### src/rtl/tdm_shift_out.sv
// Parallel-in/serial-out I2S/TDM transmitter with a one-deep frame holding buffer.
// Generates sclk, lr_clk and sd from clk; all outputs are registered.
module tdm_shift_out #(
    parameter int DATA_W    = 24,
    parameter int SLOT_W    = 32,
    parameter int NUM_CH    = 2,
    parameter int CLK_DIV   = 4,
    parameter int MSB_DELAY = 1
) (
    input  logic                     clk,
    input  logic                     rst,
    input  logic                     en,
    input  logic                     in_valid,
    output logic                     in_ready,
    input  logic [NUM_CH*DATA_W-1:0] in_data,
    output logic                     sclk,
    output logic                     lr_clk,
    output logic                     sd,
    output logic                     frame_start,
    output logic                     underrun
);

    localparam int FRAME_BITS = SLOT_W * NUM_CH;
    localparam int DIV_W      = $clog2(CLK_DIV);
    localparam int BIT_W      = $clog2(FRAME_BITS);
    localparam int FRM_W      = NUM_CH * DATA_W;
    localparam int IDX_W      = $clog2(FRM_W);

    logic [DIV_W-1:0] div_cnt_q, div_cnt_d;
    logic [BIT_W-1:0] bit_cnt_q, bit_cnt_d;
    logic             hold_full_q, hold_full_d;
    logic             in_ready_q, in_ready_d;
    logic [FRM_W-1:0] hold_q, hold_d;
    logic [FRM_W-1:0] frame_q, frame_d;
    logic             sclk_q, sclk_d;
    logic             lr_clk_q, lr_clk_d;
    logic             sd_q, sd_d;
    logic             frame_start_q, frame_start_d;
    logic             underrun_q, underrun_d;

    logic             accept;
    logic             load;
    logic [FRM_W-1:0] cur_frame;
    int               slot_i;
    int               k_i;

    always_comb begin
        accept    = in_valid & in_ready_q;
        load      = en & (div_cnt_q == '0) & (bit_cnt_q == '0);
        // The frame register is loaded at bit 0, but bit 0 must already be
        // presented from the incoming frame, so the load value bypasses it.
        cur_frame = load ? (hold_full_q ? hold_q : '0) : frame_q;
        slot_i    = int'(bit_cnt_q) / SLOT_W;
        k_i       = int'(bit_cnt_q) % SLOT_W - MSB_DELAY;

        hold_d        = accept ? in_data : hold_q;
        hold_full_d   = load ? accept : (hold_full_q | accept);
        in_ready_d    = ~hold_full_q & ~accept;
        frame_d       = cur_frame;

        div_cnt_d     = '0;
        bit_cnt_d     = '0;
        sclk_d        = 1'b0;
        lr_clk_d      = 1'b0;
        sd_d          = 1'b0;
        frame_start_d = 1'b0;
        underrun_d    = 1'b0;

        if (en) begin
            if (div_cnt_q == DIV_W'(CLK_DIV - 1)) begin
                div_cnt_d = '0;
                bit_cnt_d = (bit_cnt_q == BIT_W'(FRAME_BITS - 1)) ? '0 : bit_cnt_q + BIT_W'(1);
            end else begin
                div_cnt_d = div_cnt_q + DIV_W'(1);
                bit_cnt_d = bit_cnt_q;
            end
            sclk_d        = (div_cnt_q >= DIV_W'(CLK_DIV / 2));
            lr_clk_d      = (slot_i >= NUM_CH / 2);
            if (k_i >= 0 && k_i < DATA_W) begin
                sd_d = cur_frame[IDX_W'(slot_i * DATA_W + DATA_W - 1 - k_i)];
            end
            frame_start_d = load;
            underrun_d    = load & ~hold_full_q;
        end
    end

    always_ff @(posedge clk) begin
        if (rst) begin
            div_cnt_q     <= '0;
            bit_cnt_q     <= '0;
            hold_full_q   <= 1'b0;
            in_ready_q    <= 1'b1;
            sclk_q        <= 1'b0;
            lr_clk_q      <= 1'b0;
            sd_q          <= 1'b0;
            frame_start_q <= 1'b0;
            underrun_q    <= 1'b0;
        end else begin
            div_cnt_q     <= div_cnt_d;
            bit_cnt_q     <= bit_cnt_d;
            hold_full_q   <= hold_full_d;
            in_ready_q    <= in_ready_d;
            sclk_q        <= sclk_d;
            lr_clk_q      <= lr_clk_d;
            sd_q          <= sd_d;
            frame_start_q <= frame_start_d;
            underrun_q    <= underrun_d;
        end
    end

    // Sample storage carries no reset; hold_full_q qualifies its contents.
    always_ff @(posedge clk) begin
        hold_q  <= hold_d;
        frame_q <= frame_d;
    end

    assign in_ready    = in_ready_q;
    assign sclk        = sclk_q;
    assign lr_clk      = lr_clk_q;
    assign sd          = sd_q;
    assign frame_start = frame_start_q;
    assign underrun    = underrun_q;

endmodule
### config.mk
export PLATFORM = ihp-sg13g2
export DESIGN_NAME = tdm_shift_out
export DESIGN_NICKNAME = d
export VERILOG_FILES = /design/src/rtl/tdm_shift_out.sv
export SDC_FILE = /design/constraint.sdc
export NUM_CORES = 1
export LEC_CHECK = 0
export BUFFER_PORTS_ARGS = -buffer_cell sg13g2_buf_4
export CAP_MARGIN = 10
export CORE_UTILIZATION = 51
export CTS_CLUSTER_DIAMETER = 150
export CTS_CLUSTER_SIZE = 5
export DETAILED_ROUTE_END_ITERATION = 6
export GPL_ROUTABILITY_DRIVEN = 0
export PLACE_DENSITY = 0.71
export SYNTH_ARGS = -nofsm -noshare
export SYNTH_HDL_FRONTEND = slang
export SYNTH_SLANG_ARGS = --single-unit
### constraint.sdc
create_clock -name clk -period 1.85 [get_ports clk]
set_input_delay 0.37 -clock clk [delete_from_list [all_inputs] [get_ports clk]]
set_output_delay 0.37 -clock clk [all_outputs]
set_load 0.005 [all_outputs]
======== Word level (Yosys, flattened, before mapping) ========
Index checks and enable logic that the tools add are counted.
operators by class
  add/subtract/negate cells ............... 6
  multiply operators ...................... 1
  $lt $le $gt $ge ......................... 5
  equal/unequal tests ..................... 2
  mux-type cells .......................... 7
  bitwise gates (word level) .............. 10
  reductions and logical operators ........ 6
operators with widths
  cell                                                                          number
  48-bit 2-to-1 mux                                                             2
  6-bit by 8-bit less-than comparator with 1-bit output, second input constant  1
  6-bit by 1-bit adder with 6-bit output, second input constant                 1
  6-bit by 5-bit adder with 6-bit output, second input constant                 1
  1-bit binary-select mux with 6-bit select                                     1
  6-bit equality test, second input constant                                    1
  6-bit by 1-bit >= comparator with 1-bit output, second input constant         1
  6-bit zero test                                                               1
  6-bit less-than comparator, second input constant                             1
  6-bit 2-to-1 mux                                                              1
  3-bit OR reduction                                                            2
  5-bit by 1-bit subtractor with 6-bit output, second input constant            1
  6-bit by 1-bit subtractor with 6-bit output, second input constant            1
  6-bit subtractor                                                              1
  1-bit AND                                                                     5
  1-bit inverter                                                                4
  1-bit by 2-bit multiplier with 3-bit output, second input constant            1
  1-bit 2-to-1 mux                                                              3
  2-bit by 1-bit adder with 2-bit output, second input constant                 1
  2-bit equality test, second input constant                                    1
  2-bit >= comparator, second input constant                                    1
  2-bit zero test                                                               1
  2-bit OR reduction                                                            1
  1-bit >= comparator, second input constant                                    1
  other kinds (2)                                                               2
word-level totals
  register bits after elaboration ......... 111
  bits of input ports ..................... 52
  logic and storage cells ................. 48

======== Logic depth before layout (Yosys ltp) ========
Gate-level depths: netlist of the first run.
  depth in word-level cells ............... 7
  depth in mapped cells ................... 9

======== Least setup slack after synthesis of the first run ========
OpenSTA, ideal clock, no wires.
  path kind ............................... input port to flip-flop
  start ................................... input en
  end ..................................... register sd_q (netlist: sd)
  arrival ................................. 1.174 ns
  slack ................................... 0.538 ns
  stages .................................. 8
  buffers on the path ..................... 1
  cell sequence ........................... nor2b_1 -> nand3_1 -> buf_4 -> mux2_1 -> nand2b_1 -> and3_1 -> o21ai_1 -> a221oi_1
between the ends
  word-level cells in the longest chain between the ends .. 6
  elaborated cells on any way between the ends .. 8
  those cells by class .................... mux: 4; bitwise: 3; reduce/logical: 1
RTL lines
  element                                              RTL line  RTL
  start: declaration                                   12        input logic en,
  1-bit AND (2 in a row)                               49        load = en & (div_cnt_q == '0) & (bit_cnt_q == '0);
  48-bit 2-to-1 mux                                    52        cur_frame = load ? (hold_full_q ? hold_q : '0) : frame_q;
  net cur_frame[8]                                     43        logic [FRM_W-1:0] cur_frame;
  1-bit binary-select mux with 6-bit select            80        sd_d = cur_frame[IDX_W'(slot_i * DATA_W + DATA_W - 1 - k_i)];
  1-bit 2-to-1 mux (implied by the code) (2 in a row)  80
  end signal: assignment                               95        sd_q <= 1'b0;
  end signal: assignment                               105       sd_q <= sd_d;
  end: declaration                                     37        logic sd_q, sd_d;
The timed path passes the listed nets, and every way through them passes these cells. The select of a mux whose other input is x is not followed.
A chain may end at the register's enable or synchronous reset.

======== Worst setup path in the final report of the first run ========
  start ................................... register bit_cnt_q[5]
  end ..................................... register frame_q[13]
between the ends
  word-level cells in the longest chain between the ends .. 3
RTL lines
  element                   RTL line  RTL
  start: declaration        30        logic [BIT_W-1:0] bit_cnt_q, bit_cnt_d;
  start signal: assignment  100       bit_cnt_q <= bit_cnt_d;
  6-bit zero test           49
  1-bit AND                 49
  48-bit 2-to-1 mux         52
  net cur_frame[13]         43
  end signal: assignment    114       frame_q <= frame_d;
  end: declaration          34        logic [FRM_W-1:0] frame_q, frame_d;
The timed path passes the listed nets, and every way through them passes these cells.

==> flow_metrics.env, run 1 <==
export IMPL_cts_max_level=4
export IMPL_critical_path_class="register to register"
export IMPL_min_from="rst"
export IMPL_syn_area_per_cell_um2=19.04
export IMPL_grt_max_degree=17
export IMPL_p_leak_nw=470.1
export IMPL_die_x_um=170.0
export IMPL_p_switching_uw=815.1
export IMPL_ys_flop_type="dfrbpq_1"
export IMPL_startpoint_type="register"
export IMPL_p_int_mw=4.437
export IMPL_cts_buffers=17
export IMPL_synth_area_top_cells="dfrbpq_1 (59%), mux2_1 (11%), o21ai_1 (6.3%)"
export IMPL_postPlaceCellArea_um2=10960
export IMPL_fin_setup_tns_ns=0
export IMPL_r2r_start="bit_cnt_q[5]$_SDFFE_PP0P_"
export IMPL_tritoncts="built"
export IMPL_swShare=0.1552
export IMPL_drc=0
export IMPL_wl_per_cell_um=21.42
export IMPL_drv_cap=0
export IMPL_portBuffers=57
export IMPL_ant_nets=0
export IMPL_min_path_type="input port to register"
export IMPL_path_cells="nor4_2 -> nand3_1 -> inv_1 -> buf_2 -> buf_1 -> buf_1 -> o21ai_1"
export IMPL_hold_violations=0
export IMPL_hold_buffers=0
export IMPL_synth_top_area_frac=0.5854
export IMPL_antenna_diode_count=0
export IMPL_synth_distinct_cells=30
export IMPL_cts_resized=0
export IMPL_root_buffer="buf_4"
export IMPL_firstDrtPassIters=4
export IMPL_finalCriticalPeriod_ns=1.483
export IMPL_yosys_area_share_xor_xnor=0.01719
export IMPL_std_cell_rows=35
export IMPL_max_stage_delay_ns=0.27
export IMPL_syn2layout_area_growth_pct=22.21
export IMPL_grt_pass1_vias=3949
export IMPL_synth_simple_area_share=0.1229
export IMPL_ctsLongestPathBuffers=2
export IMPL_drtIter0Drc=187
export IMPL_power_density_nw_per_um2=462.7
export IMPL_pwr_share_comb=0.077
export IMPL_drive_above_1_share=0.1213
export IMPL_syn_inst=488
export IMPL_clk_pin_slew_ns=0.04
export IMPL_cp_max_fo=8
export IMPL_final_cell_area_um2=11350
export IMPL_end_kind="register"
export IMPL_antenna_found_initial=0
export IMPL_synth_seq_cells=111
export IMPL_core_region_area_um2=17780
export IMPL_p_clk_frac=0.228
export IMPL_synth_compound_area_share=0.1002
export IMPL_fmax_ghz=0.6742
export IMPL_overflow=0
export IMPL_ios=58
export IMPL_r2r_end="frame_q[13]$_DFF_P_"
export IMPL_final_nets=737
export IMPL_ys_warnings_count=1
export IMPL_dr_total_vias=3593
export IMPL_grt_pass1_wl_um=23950
export IMPL_finalMaxSlewViolations=0
export IMPL_required_ns=2.07
export IMPL_post_place_ws_ns=0.2324
export IMPL_muxShareOfSynthArea=0.1133
export IMPL_worst_skew_pair_late_latency_ns=0.35
export IMPL_drv_fanout=1
export IMPL_status="finished with violations"
export IMPL_routed_wl_um=14650
export IMPL_tightest_slew_ns=0.3172
export IMPL_skew_ns=0.01123
export IMPL_cp_arrival_ns=1.71
export IMPL_fin_ws_ns=0.3668
export IMPL_dpl_hpwl_um=11610
export IMPL_postCtsSetupBuffers=0
export IMPL_crit_slowest_cell="dfrbpq_1"
export IMPL_tap_cells=0
export IMPL_synth_comb_area_leader="simple AND/OR/NAND/NOR gates"
export IMPL_hold_slack_ns=0.1790
export IMPL_fin_util=0.6385
export IMPL_violations="max-fanout violations"
export IMPL_grt_util_all_layers=0.07180
export IMPL_via_per_inst=5.253
export IMPL_syn_area_um2=9290
export IMPL_numClockSinks=111
export IMPL_setup_viol=0
export IMPL_seq_area_frac_synth=0.5854
export IMPL_rsz0062_at_grt="no"
export IMPL_ff2ff_path_depth=7
export IMPL_path_common_cell="buf_1"
export IMPL_min_period_over_period=0.8017
export IMPL_relSlewSlack=0.8735
export IMPL_whs_path_depth=2
export IMPL_die_h_um=170.0
export IMPL_r2r_setup_slack_ns=0.37
export IMPL_die_area_um2=28890
export IMPL_start_util=0.5224
export IMPL_hold_path_end="frame_start$_SDFF_PP0_"
export IMPL_peakVddDrop_mv=5.906
export IMPL_yosysTopAreaCell="dfrbpq_1"
export IMPL_power_frac_seq=0.695
-- power by group through the flow --
| stage | registers, mW | clock network [mW] | logic [mW] |
|---|---|---|---|
| after CTS | 3.66 | 1.23 | 0.404 |
| final | 3.65 | 1.20 | 0.403 |
| after global routing | 3.67 | 1.31 | 0.452 |
| after detailed placement | 3.69 | 0 | 0.400 |
| after floorplan | 3.65 | 0 | 0.279 |
| after global placement | 3.69 | 0 | 0.388 |
-- placed cells by master (no fill, tap or decap), types with 16 or more instances in the layout --
cell	instances
mux2_1	58
o21ai_1	65
nor2_1	22
buf_1	40
a21oi_1	19
nand2_1	18
buf_4	59
buf_8	16
inv_1	47
tiehi	111
nand3_1	45
dfrbpq_1	111
-- cell usage after synthesis (2+ instances only) --
cell type	number
buf_1	18
nand2_1	18
buf_4	2
mux2_1	58
o21ai_1	65
nand3_1	45
nor2_1	22
nor2b_1	7
or2_1	4
or3_1	2
a221oi_1	3
buf_2	14
inv_1	46
and3_1	3
dfrbpq_1	111
a21oi_1	19
nor3_1	4
and2_1	9
nand3b_1	2
xor2_1	2
xnor2_1	9
a21o_1	3
nand2b_1	8
a22oi_1	8
-- worst max-delay path, delay by kind of cell (launching register included) --
kind                   cells  cell delay [ns]
buffers and inverters      4             0.54
flip-flops                 1             0.27
AO/OA/AOI/OAI              1             0.07
AND/OR/NAND/NOR            2             0.49
-- per-stage QoR --
step | total power [mW] | instances
finish | 5.253 | 684
global route | 5.435 | 684
CTS | 5.293 | 684
detailed placement | 4.092 | 666
global placement | 4.074 | 666
floorplan | 3.929 | 598
-- metal layers --
| layer | vias to the layer above | wire length [um] | share of wire | GRT usage |
|---|---|---|---|---|
| Metal5 | - | 0 | 0 | 0 |
| Metal4 | 0 | 196 | 0.013 | 0.0006328 |
| Metal3 | 46 | 6396 | 0.44 | 0.1149 |
| Metal2 | 1529 | 8055 | 0.55 | 0.1785 |
| Metal1 | 2018 | - | - | - |
-- flip-flops by register name, summed over array words and instances, names as in the netlist --
name / flops
frame_q: 48
hold_q: 48
bit_cnt_q: 6
div_cnt_q: 2
frame_start: 1
hold_full_q: 1
in_ready: 1
lr_clk: 1
sclk: 1
sd: 1
underrun: 1
-- how the worst max path moves through the flow --
| stage | from | end | depth (start not counted) |
|---|---|---|---|
| after floorplan | en | sd$_SDFF_PP0_ | 8 |
| final | bit_cnt_q[5]$_SDFFE_PP0P_ | frame_q[13]$_DFF_P_ | 7 |
| after CTS | bit_cnt_q[5]$_SDFFE_PP0P_ | frame_q[14]$_DFF_P_ | 7 |
| after global placement | en | frame_q[12]$_DFF_P_ | 8 |
| after detailed placement | en | frame_q[13]$_DFF_P_ | 8 |
| after global routing | bit_cnt_q[4]$_SDFFE_PP0P_ | frame_q[45]$_DFF_P_ | 7 |
-- kinds of logic (layout without fill, tap and decap cells) --
family                 after synthesis  count (layout)
multiplexers                        58              58
buffers and inverters               81             167
XOR/XNOR                            11              11
AND/OR/NAND/NOR                    128             128
other                                1             111
flip-flops                         111             111
AO/OA/AOI/OAI                       98              98
-- area by class of cell --
cell class | instances | area (um^2)
timing repair buffer | 103 | 1178
tie | 111 | 805.6
sequential | 111 | 5438
clock buffer | 17 | 391.9
inverter | 46 | 250.4
fill | 869 | 6428
clock inverter | 1 | 5.443
multi-input combinational | 295 | 3284
(Power assumes the default switching activity.)
==> run 2: changes to the inputs <==
Settings changed: PLACE_DENSITY 0.71 to 0.74.
Clock period 1.85 ns to 1.25 ns, I/O delays scaled along.
==> run 2 against run 1 <==
- the flow finishes with violations (max-fanout violations, negative setup slack)
- non-clock buffer count grew 50
- sequential cell count unchanged
- cell count is 7.3% higher
- first-iteration DRC count shrank 7.5%
- wire length increased by 5.0%
- total power grew 50%
- final area increased by 5.6%
- clock power increased by 48%
- worst setup slack got worse by 0.44 ns
- global-route usage is 0.38 points higher
- largest cell class unchanged
==> flow_metrics.env, run 2 (synthesis gave the netlist of run 1 again) <==
export IMPL_tritoncts="built"
export IMPL_syn2layout_area_growth_pct=29.04
export IMPL_cts_max_level=4
export IMPL_root_buffer="buf_4"
export IMPL_postPlaceCellArea_um2=11490
export IMPL_drc=0
export IMPL_peakVddDrop_mv=9.810
export IMPL_dpl_hpwl_um=12240
export IMPL_via_per_inst=5.203
export IMPL_antenna_found_initial=0
export IMPL_overflow=0
export IMPL_status="finished with violations"
export IMPL_startpoint_type="register"
export IMPL_routed_wl_um=15380
export IMPL_whs_path_depth=2
export IMPL_fin_setup_tns_ns=-0.07548
export IMPL_drive_above_1_share=0.1499
export IMPL_start_util=0.5224
export IMPL_crit_slowest_cell="dfrbpq_2"
export IMPL_skew_ns=0.007311
export IMPL_violations="max-fanout violations, negative setup slack"
export IMPL_cp_arrival_ns=1.51
export IMPL_top_regs="frame_q: 48 flops, hold_q: 48 flops, bit_cnt_q: 6 flops"
export IMPL_p_switching_mw=1.232
export IMPL_grt_util_all_layers=0.07557
export IMPL_std_cell_rows=35
export IMPL_hold_path_end="frame_start$_SDFF_PP0_"
export IMPL_final_cells=734
export IMPL_power_density_nw_per_um2=656.6
export IMPL_fin_ws_ns=-0.07548
export IMPL_fmax_ghz=0.7544
export IMPL_cp_depth=8
export IMPL_min_from="rst"
export IMPL_grt_pass1_wl_um=25420
export IMPL_p_clk_frac=0.225
export IMPL_firstDrtPassIters=4
export IMPL_power_mw=7.871
export IMPL_r2r_start="bit_cnt_q[5]$_SDFFE_PP0P_"
export IMPL_tightest_slew_ns=0.2101
export IMPL_grt_pass1_vias=4088
export IMPL_rsz0062_at_grt="yes"
export IMPL_cp_max_fo=3
export IMPL_final_cell_mix="tiehi (111), dfrbpq_1 (109), buf_1 (67)"
export IMPL_antenna_diode_count=0
export IMPL_path_cells="nor4_2 -> nand3_1 -> buf_2 -> mux2_1 -> nand2b_1 -> and3_1 -> o21ai_1 -> a221oi_1"
export IMPL_die_h_um=170.0
export IMPL_drv_fanout=1
export IMPL_drt_metal2_wl_um=8577
export IMPL_die_area_um2=28890
export IMPL_dr_total_vias=3819
export IMPL_r2r_end="sd$_SDFF_PP0_"
export IMPL_cts_buffers=17
export IMPL_core_region_area_um2=17780
export IMPL_grt_max_degree=17
export IMPL_ios=58
export IMPL_finalCriticalPeriod_ns=1.325
export IMPL_final_nets=787
export IMPL_die_x_um=170.0
export IMPL_setup_viol=1
export IMPL_worst_skew_pair_late_latency_ns=0.34
export IMPL_wl_per_cell_um=20.96
export IMPL_ctsLongestPathBuffers=2
export IMPL_max_stage_delay_ns=0.19
export IMPL_crit_buf_inv=1
export IMPL_critical_path_top_delay_family="simple AND/OR/NAND/NOR gates"
export IMPL_r2r_setup_slack_ns=-0.08
export IMPL_portBuffers=57
export IMPL_min_path_type="input port to register"
export IMPL_finalMaxSlewViolations=0
export IMPL_clk_pin_slew_ns=0.04
export IMPL_ff2ff_path_depth=8
export IMPL_numClockSinks=111
export IMPL_hold_violations=0
export IMPL_wl_metal4_um=311
export IMPL_post_place_ws_ns=-0.2192
export IMPL_pwr_share_comb=0.088
export IMPL_drv_cap=0
export IMPL_end_kind="register"
export IMPL_hold_buffers=0
export IMPL_fill_cells=831
export IMPL_final_cell_area_um2=11990
export IMPL_p_int_mw=6.638
export IMPL_power_frac_seq=0.687
export IMPL_dp_cells=711
export IMPL_min_period_over_period=1.060
export IMPL_tap_cells=0
export IMPL_layout_commonest_cell="tiehi"
export IMPL_route_metal3_wl_um=6496
export IMPL_relSlewSlack=0.9162
export IMPL_critical_path_class="register to register"
export IMPL_ant_nets=0
export IMPL_p_leak_nw=444.0
export IMPL_required_ns=1.44
export IMPL_drtIter0Drc=173
export IMPL_swShare=0.1566
run 2: area by class of cell:
type,instances,area [um^2],share of cell area
multi-input combinational,295,3290,0.2744
timing repair buffer,153,1798,0.1500
clock inverter,1,5.443,0.0004541
tie,111,805.6,0.06720
clock buffer,17,391.9,0.03269
inverter,46,255.8,0.02134
sequential,111,5441,0.4539
run 2: how the worst max path moves through the flow:
stage	startpoint	to	slack [ns]
3_5_place_dp	en	frame_q[23]$_DFF_P_	-0.22
6_report	bit_cnt_q[5]$_SDFFE_PP0P_	sd$_SDFF_PP0_	-0.08
3_3_place_gp	en	sd$_SDFF_PP0_	-0.09
2_1_floorplan	bit_cnt_q[2]$_SDFFE_PP0P_	sd$_SDFF_PP0_	0.003
4_1_cts	bit_cnt_q[5]$_SDFFE_PP0P_	sd$_SDFF_PP0_	-0.05
5_1_grt	bit_cnt_q[4]$_SDFFE_PP0P_	sd$_SDFF_PP0_	-0.17
run 2: per-stage QoR:
stage	util	hold slack (ns)
2_1_floorplan	-	0.2633
3_3_place_gp	0.6458	0.2781
3_5_place_dp	0.6462	0.2822
4_1_cts	0.6712	0.04060
5_1_grt	0.6742	0.01374
6_report	0.6742	0.05659
run 2: metal layers:
layer	up-vias	global-route usage	part of all wire
Metal1	2120	-	-
Metal2	1632	0.1938	0.56
Metal3	67	0.1169	0.42
Metal4	0	0	0.020
Metal5	-	0	0
run 2: power by group through the flow:
stage,registers (mW),clock network (mW),logic (mW)
global route,5.44,1.95,0.769
detailed placement,5.47,0,0.668
finish,5.41,1.77,0.693
floorplan,5.40,0,0.413
CTS,5.42,1.81,0.678
global placement,5.46,0,0.640
run 2: repair_timing:
action / 4_1_cts / 5_1_grt
endpoints found under the setup margin: 30 / 37
setup buffers: 3 / 3
gates resized for setup: 9 / 5
pin swaps: 3 / 4
==> run 3: changes to the inputs <==
Settings changed: ABC_AREA set to 1, CELL_PAD_IN_SITES_DETAIL_PLACEMENT set to 1, CELL_PAD_IN_SITES_GLOBAL_PLACEMENT set to 1, CORE_UTILIZATION 51 to 43, PLACE_DENSITY 0.74 to 0.76.
==> run 3 against run 2 <==
- the run still ends with max-fanout violations, negative setup slack unresolved
- largest cell class unchanged
- worst setup slack worse by 0.26 ns
- sequential power barely moved
- sequential cell count unchanged
- clock skew rose by 0.0065 ns
- largest power group unchanged
- total power up 19%
- critical endpoint unchanged
==> flow_metrics.env, run 3 <==
export IMPL_dp_cells=790
export IMPL_final_nets=868
export IMPL_seq_area_frac_synth=0.5767
export IMPL_ys_flop_type="dfrbpq_1"
export IMPL_status="finished with violations"
export IMPL_via_per_inst=5.094
export IMPL_max_stage_delay_ns=0.19
export IMPL_grt_max_degree=17
export IMPL_dpl_hpwl_um=15420
export IMPL_synthMostInstantiatedCell="nand2_1"
export IMPL_ios=58
export IMPL_min_path_type="input port to register"
export IMPL_grt_util_all_layers=0.08300
export IMPL_firstDrtPassIters=4
export IMPL_yosys_top_cells_count="nand2_1 (159), dfrbpq_1 (111), mux2_1 (48)"
export IMPL_fmax_ghz=0.6313
export IMPL_ys_warnings_count=1
export IMPL_clk_pin_slew_ns=0.03
export IMPL_portBuffers=57
export IMPL_peakVddDrop_mv=12.54
export IMPL_fin_setup_tns_ns=-0.3342
export IMPL_final_cell_area_um2=12940
export IMPL_synth_area_top_cells="dfrbpq_1 (58%), nand2_1 (12%), mux2_1 (9.2%)"
export IMPL_hold_buffers=0
export IMPL_postPlaceCellArea_um2=11840
export IMPL_syn_area_per_cell_um2=17.79
export IMPL_hold_slack_ns=0.08528
export IMPL_drv_cap=0
export IMPL_power_density_nw_per_um2=721.2
export IMPL_wl_per_cell_um=23.78
export IMPL_overflow=0
export IMPL_fin_ws_ns=-0.3342
export IMPL_worst_skew_pair_late_latency_ns=0.31
export IMPL_cts_max_level=4
export IMPL_drv_fanout=1
export IMPL_path_cells="nor2_2 -> nand3_1 -> nor2b_2 -> nand2_2 -> buf_8 -> buf_8 -> nand2_2 -> nand2_2 -> nand2_1 -> nand3_1 -> nor2_2 -> nor2_2 -> nand2_1 -> nor2b_2 -> nor2b_2 -> nor2_2 -> nor2_2"
export IMPL_root_buffer="buf_8"
export IMPL_ctsLongestPathBuffers=2
export IMPL_routed_wl_um=19710
export IMPL_die_area_um2=33520
export IMPL_tap_cells=0
export IMPL_syn_area_um2=9429
export IMPL_start_util=0.4455
export IMPL_synth_distinct_cells=27
export IMPL_yosysTopAreaCell="dfrbpq_1"
export IMPL_synth_seq_cells=111
export IMPL_drive_above_1_share=0.1846
export IMPL_antenna_found_initial=0
export IMPL_skew_ns=0.01380
export IMPL_tightest_slew_ns=0.2474
export IMPL_tritoncts="built"
export IMPL_core_region_area_um2=21170
export IMPL_setup_viol=1
export IMPL_startpoint_type="register"
export IMPL_finalCriticalPeriod_ns=1.584
export IMPL_violations="max-fanout violations, negative setup slack"
export IMPL_std_cell_rows=38
export IMPL_final_cells=829
export IMPL_antenna_diode_count=0
export IMPL_final_cell_mix="nand2_1 (147), tiehi (111), dfrbpq_1 (109)"
export IMPL_p_leak_nw=519.3
export IMPL_syn_inst=530
export IMPL_layout_commonest_cell="nand2_1"
export IMPL_drc=0
export IMPL_relSlewSlack=0.9013
export IMPL_cp_max_fo=5
export IMPL_die_h_um=183.1
export IMPL_min_period_over_period=1.267
export IMPL_drtIter0Drc=163
export IMPL_grt_pass1_wl_um=31470
export IMPL_finalMaxSlewViolations=0
export IMPL_path_common_cell="nor2_2"
export IMPL_critical_path_class="register to register"
export IMPL_numClockSinks=111
export IMPL_cp_arrival_ns=1.77
export IMPL_crit_slowest_cell="dfrbpq_2"
export IMPL_required_ns=1.43
export IMPL_syn2layout_area_growth_pct=37.21
export IMPL_ant_nets=0
export IMPL_rsz0062_at_grt="yes"
export IMPL_hold_violations=0
export IMPL_end_kind="register"
export IMPL_die_x_um=183.1
export IMPL_fin_util=0.6113
export IMPL_dr_total_vias=4223
export IMPL_cts_buffers=17
export IMPL_top_regs="frame_q: 48 flops, hold_q: 48 flops, bit_cnt_q: 6 flops"
export IMPL_synth_top_area_frac=0.5767
export IMPL_grt_pass1_vias=4656
==> run 3: critical path, delay by kind of cell, from the launching register on <==
family,cells,cell delay [ns]
AND/OR/NAND/NOR,15,1.08
flip-flops,1,0.19
buffers and inverters,2,0.20
==> run 3: path summary, 6_finish.rpt <==
check	from	end	slack, ns	cells past startpoint
worst max register to register	bit_cnt_q[0]$_SDFFE_PP0P_	sd$_SDFF_PP0_	-0.33	17
worst min register to register	frame_q[47]$_DFF_P_	frame_q[47]$_DFF_P_	0.30	2
worst min-delay path	rst	frame_start$_SDFF_PP0_	0.09	2
worst max-delay path	bit_cnt_q[0]$_SDFFE_PP0P_	sd$_SDFF_PP0_	-0.33	17
==> run 3: repair_timing <==
item	in CTS	in global routing
resized for setup	9	36
gates cloned	0	0
pin swaps	3	25
setup buffers	3	6
endpoints found under the setup margin	2	7
==> run 3: cell families (layout without fill, tap and decap cells) <==
logic type / after synthesis / count (layout) / synth area share
xor gates and xnor gates: 3 / 3 / 0.004618
buffers and inverters: 55 / 244 / 0.05542
muxes: 48 / 48 / 0.09236
AOI/OAI and AO/OA: 44 / 44 / 0.04309
DFF: 111 / 111 / 0.5767
other: 1 / 111 / 0.0007697
and+or+nand+nor: 268 / 268 / 0.2271
==> run 3: final cells by class <==
class / count / area (um^2)
fill: 1371 / 8228
sequential: 111 / 5441
multi-input combinational: 363 / 3563
timing repair buffer: 186 / 2125
clock buffer: 31 / 851.0
tie: 111 / 805.6
inverter: 26 / 147.0
clock inverter: 1 / 5.443
==> run 3: metal layers <==
layer   routed length [um]  GRT usage
Metal2               11150     0.2186
Metal4                 558   0.001473
Metal3                7938     0.1228
Metal5                  59          0
==> run 3: where the power goes <==
part | internal [mW] | switching, mW
combinational | 0.469 | 0.368
sequential | 5.28 | 0.121
clock | 2.04 | 1.05
==> run 3: metrics by stage <==
step	power (mW)	setup slack, ns
after global placement	6.180	-0.3565
after global routing	9.642	-0.4789
final	9.331	-0.3342
after floorplan	5.879	-0.2347
after detailed placement	6.229	-0.4172
after CTS	9.355	-0.3258
